==> src/rtl/alu_ctrl_pkg.sv <==
// ============================================================================
// Module   : alu_ctrl_pkg
// Purpose  : State, opcode and ALU function encodings for alu_control_unit.
// Revision : 1.0 - initial release
// ============================================================================
`default_nettype none

package alu_ctrl_pkg;

    typedef enum logic [2:0] {
        FETCH  = 3'd0,
        DECODE = 3'd1,
        EXEC   = 3'd2,
        OPND   = 3'd3,
        MEMRD  = 3'd4,
        MEMWR  = 3'd5,
        HALT   = 3'd6,
        FAULT  = 3'd7
    } state_t;

    typedef enum logic [3:0] {
        OP_NOP   = 4'h0,
        OP_LDA   = 4'h1,
        OP_LDB   = 4'h2,
        OP_STA   = 4'h3,
        OP_ADD   = 4'h4,
        OP_SUB   = 4'h5,
        OP_AND   = 4'h6,
        OP_OR    = 4'h7,
        OP_INCA  = 4'h8,
        OP_INCB  = 4'h9,
        OP_MOVAB = 4'hA,
        OP_MOVBA = 4'hB,
        OP_JMP   = 4'hC,
        OP_JC    = 4'hD,
        OP_JZ    = 4'hE,
        OP_HLT   = 4'hF
    } opcode_t;

    localparam logic [2:0] F_A    = 3'b000;
    localparam logic [2:0] F_B    = 3'b001;
    localparam logic [2:0] F_INCA = 3'b010;
    localparam logic [2:0] F_INCB = 3'b011;
    localparam logic [2:0] F_ADD  = 3'b100;
    localparam logic [2:0] F_SUB  = 3'b101;
    localparam logic [2:0] F_AND  = 3'b110;
    localparam logic [2:0] F_OR   = 3'b111;

    // ALU select for the register-to-register ops; MOVAB passes A, MOVBA passes B.
    function automatic logic [2:0] alu_func(input opcode_t op);
        logic [2:0] sel;
        sel = F_A;
        case (op)
            OP_ADD:   sel = F_ADD;
            OP_SUB:   sel = F_SUB;
            OP_AND:   sel = F_AND;
            OP_OR:    sel = F_OR;
            OP_INCA:  sel = F_INCA;
            OP_INCB:  sel = F_INCB;
            OP_MOVAB: sel = F_A;
            OP_MOVBA: sel = F_B;
            default:  sel = F_A;
        endcase
        return sel;
    endfunction

endpackage

`default_nettype wire

==> src/rtl/mem_wait_timer.sv <==
// ============================================================================
// Module   : mem_wait_timer
// Purpose  : Counts cycles a memory strobe waits for mem_ready; flags expiry.
// Revision : 1.0 - initial release
// ============================================================================
`default_nettype none

module mem_wait_timer #(
    parameter int TIMEOUT = 15
) (
    input  logic clk,
    input  logic rstn,
    input  logic waiting,
    input  logic mem_ready,
    output logic expired
);

    generate
        if (TIMEOUT > 0) begin : g_timeout
            localparam int c_cnt_w = (TIMEOUT > 1) ? $clog2(TIMEOUT) : 1;
            localparam logic [c_cnt_w-1:0] c_last = c_cnt_w'(TIMEOUT - 1);

            logic [c_cnt_w-1:0] r_count;

            // Cleared outside memory states and on every completion, so each
            // strobe starts counting from zero.
            always_ff @(posedge clk) begin
                if (!rstn || !waiting || mem_ready) begin
                    r_count <= '0;
                end else if (r_count != c_last) begin
                    r_count <= r_count + c_cnt_w'(1);
                end
            end

            // The TIMEOUT-th waiting cycle expires unless mem_ready arrives in it.
            assign expired = waiting && !mem_ready && (r_count == c_last);
        end else begin : g_no_timeout
            logic w_unused_inputs;
            assign w_unused_inputs = clk ^ rstn ^ waiting ^ mem_ready;
            assign expired         = 1'b0;
        end
    endgenerate

endmodule

`default_nettype wire

==> src/rtl/alu_control_unit.sv <==
// ============================================================================
// Module   : alu_control_unit
// Purpose  : Fetch/decode/execute sequencer driving the 8-bit ALU datapath.
// Revision : 1.0 - initial release
// ============================================================================
`default_nettype none

module alu_control_unit
    import alu_ctrl_pkg::*;
#(
    parameter int TIMEOUT = 15
) (
    input  logic       clk,
    input  logic       rstn,
    input  logic [7:0] mem_data,
    input  logic       mem_ready,
    input  logic       CF,
    input  logic       ZF,
    output logic [2:0] f,
    output logic       write_cz,
    output logic       a_load,
    output logic       b_load,
    output logic       bus_src,
    output logic       pc_inc,
    output logic       pc_load,
    output logic       mar_load,
    output logic       addr_sel,
    output logic       mem_rd,
    output logic       mem_wr,
    output logic       halted,
    output logic       fault
);

    state_t  r_state;
    state_t  w_next_state;
    opcode_t r_opcode;
    logic    w_latch_op;
    logic    w_waiting;
    logic    w_expired;
    logic    w_unused_low_nibble;

    assign w_unused_low_nibble = ^mem_data[3:0];

    assign w_waiting = (r_state == FETCH) || (r_state == OPND) ||
                       (r_state == MEMRD) || (r_state == MEMWR);

    mem_wait_timer #(
        .TIMEOUT(TIMEOUT)
    ) u_mem_wait_timer (
        .clk      (clk),
        .rstn     (rstn),
        .waiting  (w_waiting),
        .mem_ready(mem_ready),
        .expired  (w_expired)
    );

    always_ff @(posedge clk) begin
        if (!rstn) begin
            r_state  <= FETCH;
            r_opcode <= OP_NOP;
        end else begin
            r_state <= w_next_state;
            if (w_latch_op) begin
                r_opcode <= opcode_t'(mem_data[7:4]);
            end
        end
    end

    always_comb begin
        w_next_state = r_state;
        w_latch_op   = 1'b0;
        f            = F_A;
        write_cz     = 1'b0;
        a_load       = 1'b0;
        b_load       = 1'b0;
        bus_src      = 1'b0;
        pc_inc       = 1'b0;
        pc_load      = 1'b0;
        mar_load     = 1'b0;
        addr_sel     = 1'b0;
        mem_rd       = 1'b0;
        mem_wr       = 1'b0;
        halted       = 1'b0;
        fault        = 1'b0;

        case (r_state)
            FETCH: begin
                mem_rd = 1'b1;
                if (mem_ready) begin
                    w_latch_op   = 1'b1;
                    pc_inc       = 1'b1;
                    w_next_state = DECODE;
                end else if (w_expired) begin
                    w_next_state = FAULT;
                end
            end

            DECODE: begin
                case (r_opcode)
                    OP_NOP:                                   w_next_state = FETCH;
                    OP_LDA, OP_LDB, OP_STA,
                    OP_JMP, OP_JC, OP_JZ:                     w_next_state = OPND;
                    OP_HLT:                                   w_next_state = HALT;
                    default:                                  w_next_state = EXEC;
                endcase
            end

            EXEC: begin
                f = alu_func(r_opcode);
                case (r_opcode)
                    OP_ADD, OP_SUB, OP_AND, OP_OR, OP_INCA: begin
                        a_load   = 1'b1;
                        write_cz = 1'b1;
                    end
                    OP_INCB: begin
                        b_load   = 1'b1;
                        write_cz = 1'b1;
                    end
                    OP_MOVAB: b_load = 1'b1;
                    OP_MOVBA: a_load = 1'b1;
                    default:  ;
                endcase
                w_next_state = FETCH;
            end

            OPND: begin
                mem_rd = 1'b1;
                if (mem_ready) begin
                    case (r_opcode)
                        OP_LDA, OP_LDB: begin
                            mar_load     = 1'b1;
                            pc_inc       = 1'b1;
                            w_next_state = MEMRD;
                        end
                        OP_STA: begin
                            mar_load     = 1'b1;
                            pc_inc       = 1'b1;
                            w_next_state = MEMWR;
                        end
                        default: begin
                            // Taken jumps replace the PC; untaken ones skip the operand.
                            if ((r_opcode == OP_JMP) ||
                                (r_opcode == OP_JC && CF) ||
                                (r_opcode == OP_JZ && ZF)) begin
                                pc_load = 1'b1;
                            end else begin
                                pc_inc = 1'b1;
                            end
                            w_next_state = FETCH;
                        end
                    endcase
                end else if (w_expired) begin
                    w_next_state = FAULT;
                end
            end

            MEMRD: begin
                mem_rd   = 1'b1;
                addr_sel = 1'b1;
                bus_src  = 1'b1;
                if (mem_ready) begin
                    a_load       = (r_opcode == OP_LDA);
                    b_load       = (r_opcode == OP_LDB);
                    w_next_state = FETCH;
                end else if (w_expired) begin
                    w_next_state = FAULT;
                end
            end

            MEMWR: begin
                mem_wr   = 1'b1;
                addr_sel = 1'b1;
                if (mem_ready) begin
                    w_next_state = FETCH;
                end else if (w_expired) begin
                    w_next_state = FAULT;
                end
            end

            HALT:  halted = 1'b1;
            FAULT: fault  = 1'b1;
            default: w_next_state = FETCH;
        endcase

        // Outputs are silenced for the whole reset cycle so no partial strobe escapes.
        if (!rstn) begin
            f        = F_A;
            write_cz = 1'b0;
            a_load   = 1'b0;
            b_load   = 1'b0;
            bus_src  = 1'b0;
            pc_inc   = 1'b0;
            pc_load  = 1'b0;
            mar_load = 1'b0;
            addr_sel = 1'b0;
            mem_rd   = 1'b0;
            mem_wr   = 1'b0;
            halted   = 1'b0;
            fault    = 1'b0;
        end
    end

endmodule

`default_nettype wire

==> config.mk <==
export PLATFORM = asap7
export DESIGN_NAME = alu_control_unit
export DESIGN_NICKNAME = d
export VERILOG_FILES = /design/src/rtl/alu_ctrl_pkg.sv /design/src/rtl/mem_wait_timer.sv /design/src/rtl/alu_control_unit.sv
export SDC_FILE = /design/constraint.sdc
export NUM_CORES = 1
export LEC_CHECK = 0
export ABC_AREA = 1
export BUFFER_PORTS_ARGS = -buffer_cell BUFx2_ASAP7_75t_R
export CAP_MARGIN = 15
export CORE_MARGIN = 1
export CORE_UTILIZATION = 55
export CORNER = BC
export CTS_CLUSTER_SIZE = 16
export DETAILED_ROUTE_END_ITERATION = 8
export PLACE_DENSITY = 0.81
export SLEW_MARGIN = 20
export SYNTH_ARGS = -nofsm -noshare
export SYNTH_HDL_FRONTEND = slang
export SYNTH_SLANG_ARGS = --single-unit
==> constraint.sdc <==
# times in ps, capacitances in fF
create_clock -name clk -period 210 [get_ports clk]
set_clock_uncertainty 20 [all_clocks]
set_input_delay 21 -clock clk [delete_from_list [all_inputs] [get_ports clk]]
set_output_delay 21 -clock clk [all_outputs]
set_load 10 [all_outputs]
Word level (Yosys, flattened, before mapping). Memory sizes are Yosys's and may differ from the RTL's. A register that Yosys moved wholly into a read port is not among the register bits. Cells that the tools add are included.

Add/sub/neg operators: 1. Multiply operators: 0. Divide/modulo/power cells: 0. $lt $le $gt $ge: 0. Reduce and logical (&&, ||, !) cells: 23. Equality and inequality tests: 23. Multiplexer cells: 51. Shifts and indexed selects: 0. Bitwise operators: 0.

Operators by type and width (number): $mux W1 (36); $eq A4 B4 Y1 const B (8); $mux W3 (6); $eq A4 B3 Y1 const B (4); $mux W4 (4); $pmux W3 S5 (1); $eq A3 B3 Y1 const B (4); $reduce_or A6 Y1 (2); $eq A4 B2 Y1 const B (2); $logic_or A1 B1 Y1 (7); $eq A3 B2 Y1 const B (2); $pmux W1 S2 (3); $pmux W3 S2 (1); $reduce_or A2 Y1 (3); $reduce_or A3 Y1 (2); $reduce_bool A5 Y1 (1); $add A4 B1 Y4 const B (1); $eq A4 B1 Y1 const B (1); $logic_and A1 B1 Y1 (4); $ne A4 B4 Y1 const B (1); $eq A3 B1 Y1 const B (1); $logic_not A1 Y1 (3); $logic_not A3 Y1 (1).

Word-level logic and storage cells: 103. Output and inout bits: 15. Input bits: 13. Bits in registers: 11. ROM bits: 96. Bits in latches: 0. Memory bits (writable): 0. Memories: 2.

Memories: (name not given) (depth 16, bits a word 3, rd ports 1, clocked after Yosys merged registers in 1, write ports 0, line alu_control_unit.sv:99) `case (r_opcode)`; (name not given) (depth 16, bits a word 3, rd ports 1, clocked after Yosys merged registers in 1, write ports 0, line alu_ctrl_pkg.sv:53) `case (op)`.

Longest topological paths before layout. Gate-level depths: netlist (run 1).

Word-level depth: 9. Mapped depth: 10. Mapped depth without buffers: 8.

Modules after synthesis. Synthesis (run 1) repeated with hierarchy kept, for this count alone.

Cell total of the unflattened synthesis: 165. Area, all modules: 20.470 um^2.

By module, submodules not included: alu_control_unit (seq. area each 3.791 um^2, times used 1, cells an instance 138, area each 17.073 um^2); mem_wait_timer (seq. area each 1.166 um^2, times used 1, cells an instance 27, area each 3.397 um^2).

Worst setup path before layout (run 1). Ideal clock, no wire load.

Path kind: register to output. Start: reg r_state[1]. End: out f[0]. Buffers on the path: 1. Arrival time: 167.4 ps. Slack: 1.6 ps. Cell stages (with the launch flop): 7. Path through: DFFHQNx1 BUFx2 NOR2x1 NAND2x1 NOR2x1 INVx1 NOR2x1.

Cells in the longest elaborated chain, start to end: 3.

RTL lines: from (decl) (line alu_control_unit.sv:34) `state_t r_state;`; from (signal assigned) (line alu_control_unit.sv:62) `r_state <= w_next_state;`; $eq A3 B2 Y1 (line alu_control_unit.sv:86) `case (r_state)`; $mux W3 (line alu_control_unit.sv:86); $mux W3 (line alu_control_unit.sv:186) `if (!rstn) begin`; to (decl) (line alu_control_unit.sv:19) `output logic [2:0] f,`.

Every way passes these cells.

Worst setup path in the final report (run 1).
Start: reg r_opcode[1]. End: out b_load.

Cells in the longest elaborated chain, start to end: 5.

RTL lines: from (decl) (line alu_control_unit.sv:36) `opcode_t r_opcode;`; from (signal assigned) (line alu_control_unit.sv:64) `r_opcode <= opcode_t'(mem_data[7:4]);`; $eq A4 B4 Y1 (line alu_control_unit.sv:110) `case (r_opcode)`; $reduce_or A2 Y1 (no source line); $mux W1 (line alu_control_unit.sv:110); $pmux W1 S2 * (line alu_control_unit.sv:86); $mux W1 * (line alu_control_unit.sv:186); to (decl) (line alu_control_unit.sv:22) `output logic b_load,`.

Mark *: on every way between the ends. The rest lies on a longest branch, timed or not.

==> out/results.ini, run 1 <==
[outcome]
status = finished with violations
violations = negative setup slack

[routing]
wirelength_m2_um = 137
m4_length_um = 35
wl_um = 408
wl_m3_um = 223
wl_per_cell_um = 1.594
vias = 1476
post_drt_via_cell_ratio = 5.766
first_iter_violations = 30
ant_nets = 0
dr.pass1.iters = 3
drc_errors = 0

[critical_path]
worst_setup_path_start_kind = register
crit_family = flip-flops
path_max_fanout = 5
critical_path_class = reg -> out
max_stage_delay_ps = 52
crit_chain = INVx1, AND3x1, AO32x1, BUFx6f
crit_buf_inv = 2
critPathRequiredTime_ps = 169
crit_slowest_cell = DFFHQNx1
worstPathArrival_ps = 179
endpoint_kind = primary output
r2r_slack_ps = 2

[logic_synthesis]
syn_area_per_cell_um2 = 0.1145
synth_top_flop_cell = DFFHQNx1
synth_seq_cells = 17
yosys_warnings = 1
netlist_area_um2 = 18.21
netlist_instances = 159
yosysSeqAreaShare = 0.2722
async_reset_ff_frac = 0
yosysUniqueCellTypes = 27
synth_nets = 172

[floorplan]
die-area_um2 = 60.12
ioPinCount = 28
die_h_um = 7.754
core_um2 = 32.46
die_w_um = 7.754
rows = 21
initial_utilization = 0.5611

[cells_and_area]
fillers = 141
area_delta_synth_final_pct = 41.40
multi_input_area_um2 = 11.90
final_nets = 228
utilization = 0.7934
final_cell_mix = NAND2x1, BUFx3, BUFx6f
drive_gt1_frac = 0.4720
mostFrequentLayoutCell = NAND2x1
register_area_um2 = 4.986
antennaDiodeCount = 0

[place]
io_buffers = 23
hpwl_um = 257.4
gp_congestion = 0.4989

[clock_network]
cts_sinks = 17
clk_pin_slew_ps = 22
cts_htree_levels = 1
clockBufferDepth = 2
clk_latency_ps = 33
cts_tree = done
cts-buffers-inserted = 3
root_buffer = BUFx2

[sta]
timing.fmax_mhz = 4545
finalHoldViolations = 0
worst_slack_ps = -10.03
setup_viol = 8
period_share = 1.048
tightest_slew_ps = 44.35
min_period_ps = 220.0
fin_setup_tns_ps = -39.54
rsz0062_at_grt = yes
hold_ws_ps = 3.374
report.final.slew_viol_count = 0
relSlewSlack = 0.8614

[power_and_ir_drop]
p_total_uw = 389.0
peakVddDrop_uv = 7159
p_leak_uw = 0.01881
p_per_area_nw_per_um2 = 15110

[flow_run]
cap_violations = 0

[grt]
grt_first_pass_wirelength_um = 566
grt_start_max_net_pins = 16
first_global_vias = 1387
grt_usage = 0.07289
grt_remaining_overflow = 0

[hold_path]
hp-class = in -> reg

-- logic make-up after synthesis --
logic type / share of synthesized area
flip-flops: 0.2722
AND/OR/NAND/NOR: 0.4412
XOR/XNOR: 0.01761
buffers and inverters: 0.1033
AO/OA/AOI/OAI: 0.1657
-- worst paths after layout --
kind / start / endpoint / cells after the start
hold reg to reg: register / r_state[0]$_SDFFE_PN0P_ / 1
setup reg to reg: r_state[0]$_SDFFE_PN0P_ / register / 8
setup / recovery: r_opcode[1]$_SDFFE_PN0P_ / b_load / 4
hold / removal: mem_data[4] / r_opcode[0]$_SDFFE_PN0P_ / 4
-- power by group --
group | switching, µW | internal, µW
combinational | 100 | 73.0
sequential | 11.8 | 141
clock | 38.3 | 25.5
total | 150 | 239
-- metal layers --
layer	share of wire	vias to the layer above	GRT usage
M5	0.029	0	0.01890
M1	-	608	-
M4	0.086	15	0.02591
M3	0.55	73	0.1589
M2	0.34	780	0.1498
M7	0	-	0
M6	0	0	0
-- Yosys cell counts (3+ instances only) --
cell	n	area share
DFFHQNx1	17	0.27
OAI21x1	7	0.045
AND2x2	5	0.024
OA21x2	3	0.017
NAND2x2	5	0.040
NOR2x2	3	0.024
BUFx2	3	0.012
AOI21x1	4	0.026
AND3x1	14	0.067
AOI211x1	4	0.038
NOR2x1	20	0.096
NAND2x1	30	0.14
INVx1	26	0.062
-- worst min-delay path, cell delays in order --
cell and delay (ps):
BUFx2 10, BUFx2 12, INVx1 8, AOI211x1 18
-- repair_timing --
action / in CTS / in global routing
gates cloned: 0 / 0
gates resized for setup: 51 / 14
endpoints found under the hold margin: 4 / 0
setup buffers: 12 / 11
setup endpoints to repair: 15 / 19
hold buffers: 3 / 0
pin swaps: 8 / 15
-- final cells by class --
| type | instances | share of cell area |
|---|---|---|
| tap | 42 | 0.04757 |
| inverter | 28 | 0.05266 |
| timing repair buffer | 56 | 0.2327 |
| multi-input combinational | 109 | 0.4621 |
| clock buffer | 4 | 0.01133 |
| sequential | 17 | 0.1937 |
-- metrics by stage --
stage / cell area [µm²] / std cells / setup slack [ps]
global route: 25.75 / 256 / -14.82
floorplan: 18.21 / 159 / 1.618
finish: 25.75 / 256 / -10.03
global placement: 21.16 / 226 / 3.361
detailed placement: 21.16 / 226 / -0.3131
CTS: 23.95 / 245 / -11.88
(Power assumes the default switching activity.)
==> run 2, diff against run 1 <==
Settings changed: PLACE_DENSITY 0.81 to not set, PLACE_DENSITY_LB_ADDON set to 0.08.
==> run 2 against run 1 <==
Cell count decreased by 0.39%; die area unchanged; setup slack got worse by 3.5 ps; core utilization increased by 0.67 points; sequential cell count unchanged; design area increased by 0.85%; critical path depth increased by 2; critical endpoint is now mem_rd; via count decreased by 2.4%; critical path type unchanged; worst hold slack got worse by 1.3 ps; highest routed layer unchanged; combinational power about the same; the flow still finishes with violations (negative setup slack).
==> out/results.ini, run 2 (synthesis gave the netlist of run 1 again) <==
[grt]
first_global_vias = 1432
grt_start_max_net_pins = 12
grt_usage = 0.07414
grt_remaining_overflow = 0
grt_first_pass_wirelength_um = 586

[critical_path]
worstPathArrival_ps = 183
r2r_slack_ps = 3
cp-startpoint = r_state[1]$_SDFFE_PN0P_
worst_setup_path_start_kind = register
r2r_start = r_state[0]$_SDFFE_PN0P_
path_max_fanout = 5
endpoint_kind = primary output
critPathRequiredTime_ps = 169
critical_path_class = reg -> out
reg2regPathDepth = 11

[clock_network]
cts_htree_levels = 1
clk_pin_slew_ps = 26
clockBufferDepth = 2
clk_latency_ps = 35
root_buffer = BUFx2
cts_sinks = 17
cts_tree = done
cts-buffers-inserted = 3

[hold_path]
min_from = mem_data[7]
hold_path_depth = 6
hp-class = in -> reg

[place]
place_area_um2 = 21.56
hpwl_um = 258.4
io_buffers = 23
place_ws_ps = 1.415
gp_congestion = 0.4715

[floorplan]
die-area_um2 = 60.12
rows = 21
die_w_um = 7.754
die_h_um = 7.754
ioPinCount = 28
initial_utilization = 0.5611
core_um2 = 32.46

[power_and_ir_drop]
p_total_uw = 449.2
peakVddDrop_uv = 12020
p_per_area_nw_per_um2 = 17300
p_leak_uw = 0.01892

[flow_run]
cap_violations = 0

[routing]
wl_per_cell_um = 1.361
drc_errors = 0
ant_nets = 0
post_drt_via_cell_ratio = 5.651
vias = 1441
wl_um = 347
dr.pass1.iters = 2
first_iter_violations = 21

[sta]
min_period_ps = 223.5
rsz0062_at_grt = yes
report.final.slew_viol_count = 0
timing.fmax_mhz = 4474
setup_viol = 11
period_share = 1.064
worst_slack_ps = -13.54
tightest_slew_ps = 38.76
relSlewSlack = 0.8789
finalHoldViolations = 0

[cells_and_area]
drive_gt1_frac = 0.4695
final_nets = 227
antennaDiodeCount = 0
final_cell_mix = NAND2x1, BUFx3, INVx1
area_delta_synth_final_pct = 42.60
design_area_um2 = 25.97
mostFrequentLayoutCell = NAND2x1

[outcome]
violations = negative setup slack
status = finished with violations

==> run 2: power breakdown <==
part | internal [µW] | switching, µW | total [µW]
Clock | 82.5 | 44.4 | 127
Sequential | 141 | 10.9 | 152
Combinational | 72.6 | 98.1 | 171
Total | 296 | 153 | 449
==> run 2: worst max-delay path by stage <==
stage | to | slack [ps] | cells after the start
finish | mem_rd | -14 | 6
global route | a_load | -20 | 6
CTS | a_load | -13 | 6
detailed placement | register | 1 | 8
global placement | register | 1 | 8
floorplan | f[0] | 2 | 6
==> run 2: what timing repair did <==
action / 4_1_cts / 5_1_grt
hold buffers: 4 / 0
resized for setup: 43 / 22
endpoints found under the setup margin: 15 / 20
hold endpoints to repair: 5 / 0
setup buffers: 11 / 6
pin swaps: 6 / 18
==> run 2: area by class of cell <==
| class | count | area, µm² |
|---|---|---|
| repair buffers | 55 | 5.745 |
| multi-input cells | 109 | 11.98 |
| flip-flops and latches | 17 | 5.001 |
| inverters | 28 | 1.356 |
| well taps | 42 | 1.225 |
| clock buffers | 4 | 0.6561 |
| fillers | 155 | 6.488 |
==> run 2: stage by stage <==
| stage | std cells | utilization | setup TNS (ps) | hold slack [ps] |
|---|---|---|---|---|
| 6_report | 255 | 0.8001 | -88.45 | 2.057 |
| 5_1_grt | 255 | 0.8001 | -165.5 | 3.190 |
| 4_1_cts | 249 | 0.7529 | -104.4 | 1.805 |
| 3_5_place_dp | 230 | 0.6644 | 0 | 17.38 |
| 3_3_place_gp | 230 | 0.6644 | 0 | 16.72 |
| 2_1_floorplan | 159 | - | 0 | 15.22 |
==> run 2: routing by layer <==
layer / vias to the layer above / part of all wire / track usage / routed length, µm
M2: 768 / 0.36 / 0.1551 / 125
M1: 604 / - / - / -
M3: 55 / 0.53 / 0.1594 / 184
M7: - / 0 / 0 / 0
M5: 0 / 0.032 / 0.02180 / 11
M4: 14 / 0.075 / 0.02381 / 26
M6: 0 / 0 / 0 / 0
==> run 2: critical path, stage by stage, from the launching register on <==
cell and delay, ps:
DFFHQNx2 51, BUFx3 22, INVx1 11, NOR2x1 15, NOR2x1 13, AND2x2 16
BUFx4f 18
==> run 3, diff against run 2 <==
Settings changed: CTS_BUF_LIST set to BUFx8_ASAP7_75t_R.
==> run 3 against run 2 <==
The run still ends with negative setup slack unresolved; critical path depth unchanged; highest routed layer unchanged; fmax increased by 2.4%; combinational power about the same; wire length decreased by 2.6%; clock-buffer cell count decreased by 1; non-clock buffer count decreased by 2; core utilization decreased by 1.5 points; global-route usage about the same; cell count decreased by 0.78%; design area decreased by 1.9%; setup slack improved by 5.2 ps.
==> out/results.ini, run 3 (synthesis gave the netlist of run 1 again) <==
[outcome]
status = finished with violations
violations = negative setup slack

[clock_network]
clk_pin_slew_ps = 11
root_buffer = BUFx8
clockBufferDepth = 2
cts_tree = done
cts_sinks = 17
cts-buffers-inserted = 3
clk_latency_ps = 34
cts_htree_levels = 1

[power_and_ir_drop]
p_leak_uw = 0.01840
p_per_area_nw_per_um2 = 17070
peakVddDrop_uv = 9406

[cells_and_area]
fillers = 164
utilization = 0.7848
final_nets = 225
final_cell_mix = NAND2x1, INVx1, BUFx3
drive_gt1_frac = 0.4455
mostFrequentLayoutCell = NAND2x1
multi_input_area_um2 = 11.72
register_area_um2 = 5.001
area_delta_synth_final_pct = 39.88
antennaDiodeCount = 0

[routing]
ant_nets = 0
drc_errors = 0
first_iter_violations = 30
dr.pass1.iters = 2
wl_um = 338
vias = 1443
wl_per_cell_um = 1.336
post_drt_via_cell_ratio = 5.704

[hold_path]
min_from = mem_data[5]
hp-class = in -> reg
hold_path_depth = 5

[critical_path]
worstPathArrival_ps = 177
max_stage_delay_ps = 39
cpMostUsedCell = NOR2x1
r2r_start = r_state[0]$_SDFFE_PN0P_
crit_chain = INVx1, NOR2x1, NAND2x1, NOR2x1, AO32x1, BUFx6f
reg2regPathDepth = 10
crit_slowest_cell = DFFHQNx1
critPathRequiredTime_ps = 169
worst_setup_path_start_kind = register
r2r_slack_ps = 1
path_max_fanout = 4
cp-startpoint = r_state[0]$_SDFFE_PN0P_
endpoint_kind = primary output
critical_path_class = reg -> out

[grt]
grt_first_pass_wirelength_um = 588
grt_remaining_overflow = 0
first_global_vias = 1447
grt_start_max_net_pins = 12
grt_usage = 0.07427

[sta]
relSlewSlack = 0.8786
min_period_ps = 218.3
fin_setup_tns_ps = -48.15
hold_ws_ps = 2.320
report.final.slew_viol_count = 0
period_share = 1.040
setup_viol = 9
tightest_slew_ps = 38.86
worst_slack_ps = -8.298
rsz0062_at_grt = yes
timing.fmax_mhz = 4581
finalHoldViolations = 0

[floorplan]
die_w_um = 7.754
initial_utilization = 0.5611
core_um2 = 32.46
ioPinCount = 28
rows = 21
die_h_um = 7.754
die-area_um2 = 60.12

[place]
gp_congestion = 0.4715
io_buffers = 23
hpwl_um = 258.4

[flow_run]
cap_violations = 0

run 3: changes by cell type in the layout (fill, tap and decap cells not counted), moves of 2 or more:
cell     before  now
BUFx8         0    3
NAND3x2       2    0
BUFx4f        4    6
NAND3x1       0    2
INVx2         9    7
INVx1        19   21
BUFx3        22   20
BUFx2        15   11
run 3: timing repair:
item	in CTS	in global routing
endpoints found under the setup margin	15	20
hold buffers	3	0
pin swaps	5	14
hold endpoints to repair	4	0
setup buffers	10	6
resized for setup	35	26
run 3: worst max-delay path, delay by kind of cell, from the launching register on:
family                 cells  cell delay (ps)
and+or+nand+nor            3               42
DFF                        1               39
AOI/OAI and AO/OA          1               30
buffers and inverters      2               30
run 3: routing by layer:
metal	global-route usage	wire [µm]	vias up
M4	0.02521	26	15
M1	-	-	602
M5	0.01962	9	0
M6	0	0	0
M2	0.1532	124	770
M3	0.1621	177	56
M7	0	0	-
run 3: final timing paths:
kind / to
max: a_load
max reg2reg: register
min reg2reg: r_state[0]$_SDFFE_PN0P_
min: r_opcode[1]$_SDFFE_PN0P_
run 3: cell type report:
class | count | share of cell area
tap | 42 | 0.04808
clock buffer | 3 | 0.02061
multi-input combinational | 109 | 0.4602
clock inverter | 1 | 0.003434
sequential | 17 | 0.1963
timing repair buffer | 53 | 0.2192
inverter | 28 | 0.05209
run 3: power by group:
group	switching (µW)	internal, µW	total (µW)	leakage (µW)
Clock	46.4	67.7	114	0.000522
Sequential	11.0	142	153	0.00288
Combinational	95.3	72.6	168	0.0150
Total	153	282	435	0.0184
run 3: through the flow:
stage	cells	power, µW	setup WS [ps]	area, µm²
6_report	253	434.9	-8.298	25.47
5_1_grt	253	446.7	-14.43	25.47
4_1_cts	247	415.1	-9.153	24.01
3_5_place_dp	230	289.2	1.415	21.56
3_3_place_gp	230	287.5	1.462	21.56
2_1_floorplan	159	267.4	1.618	18.21
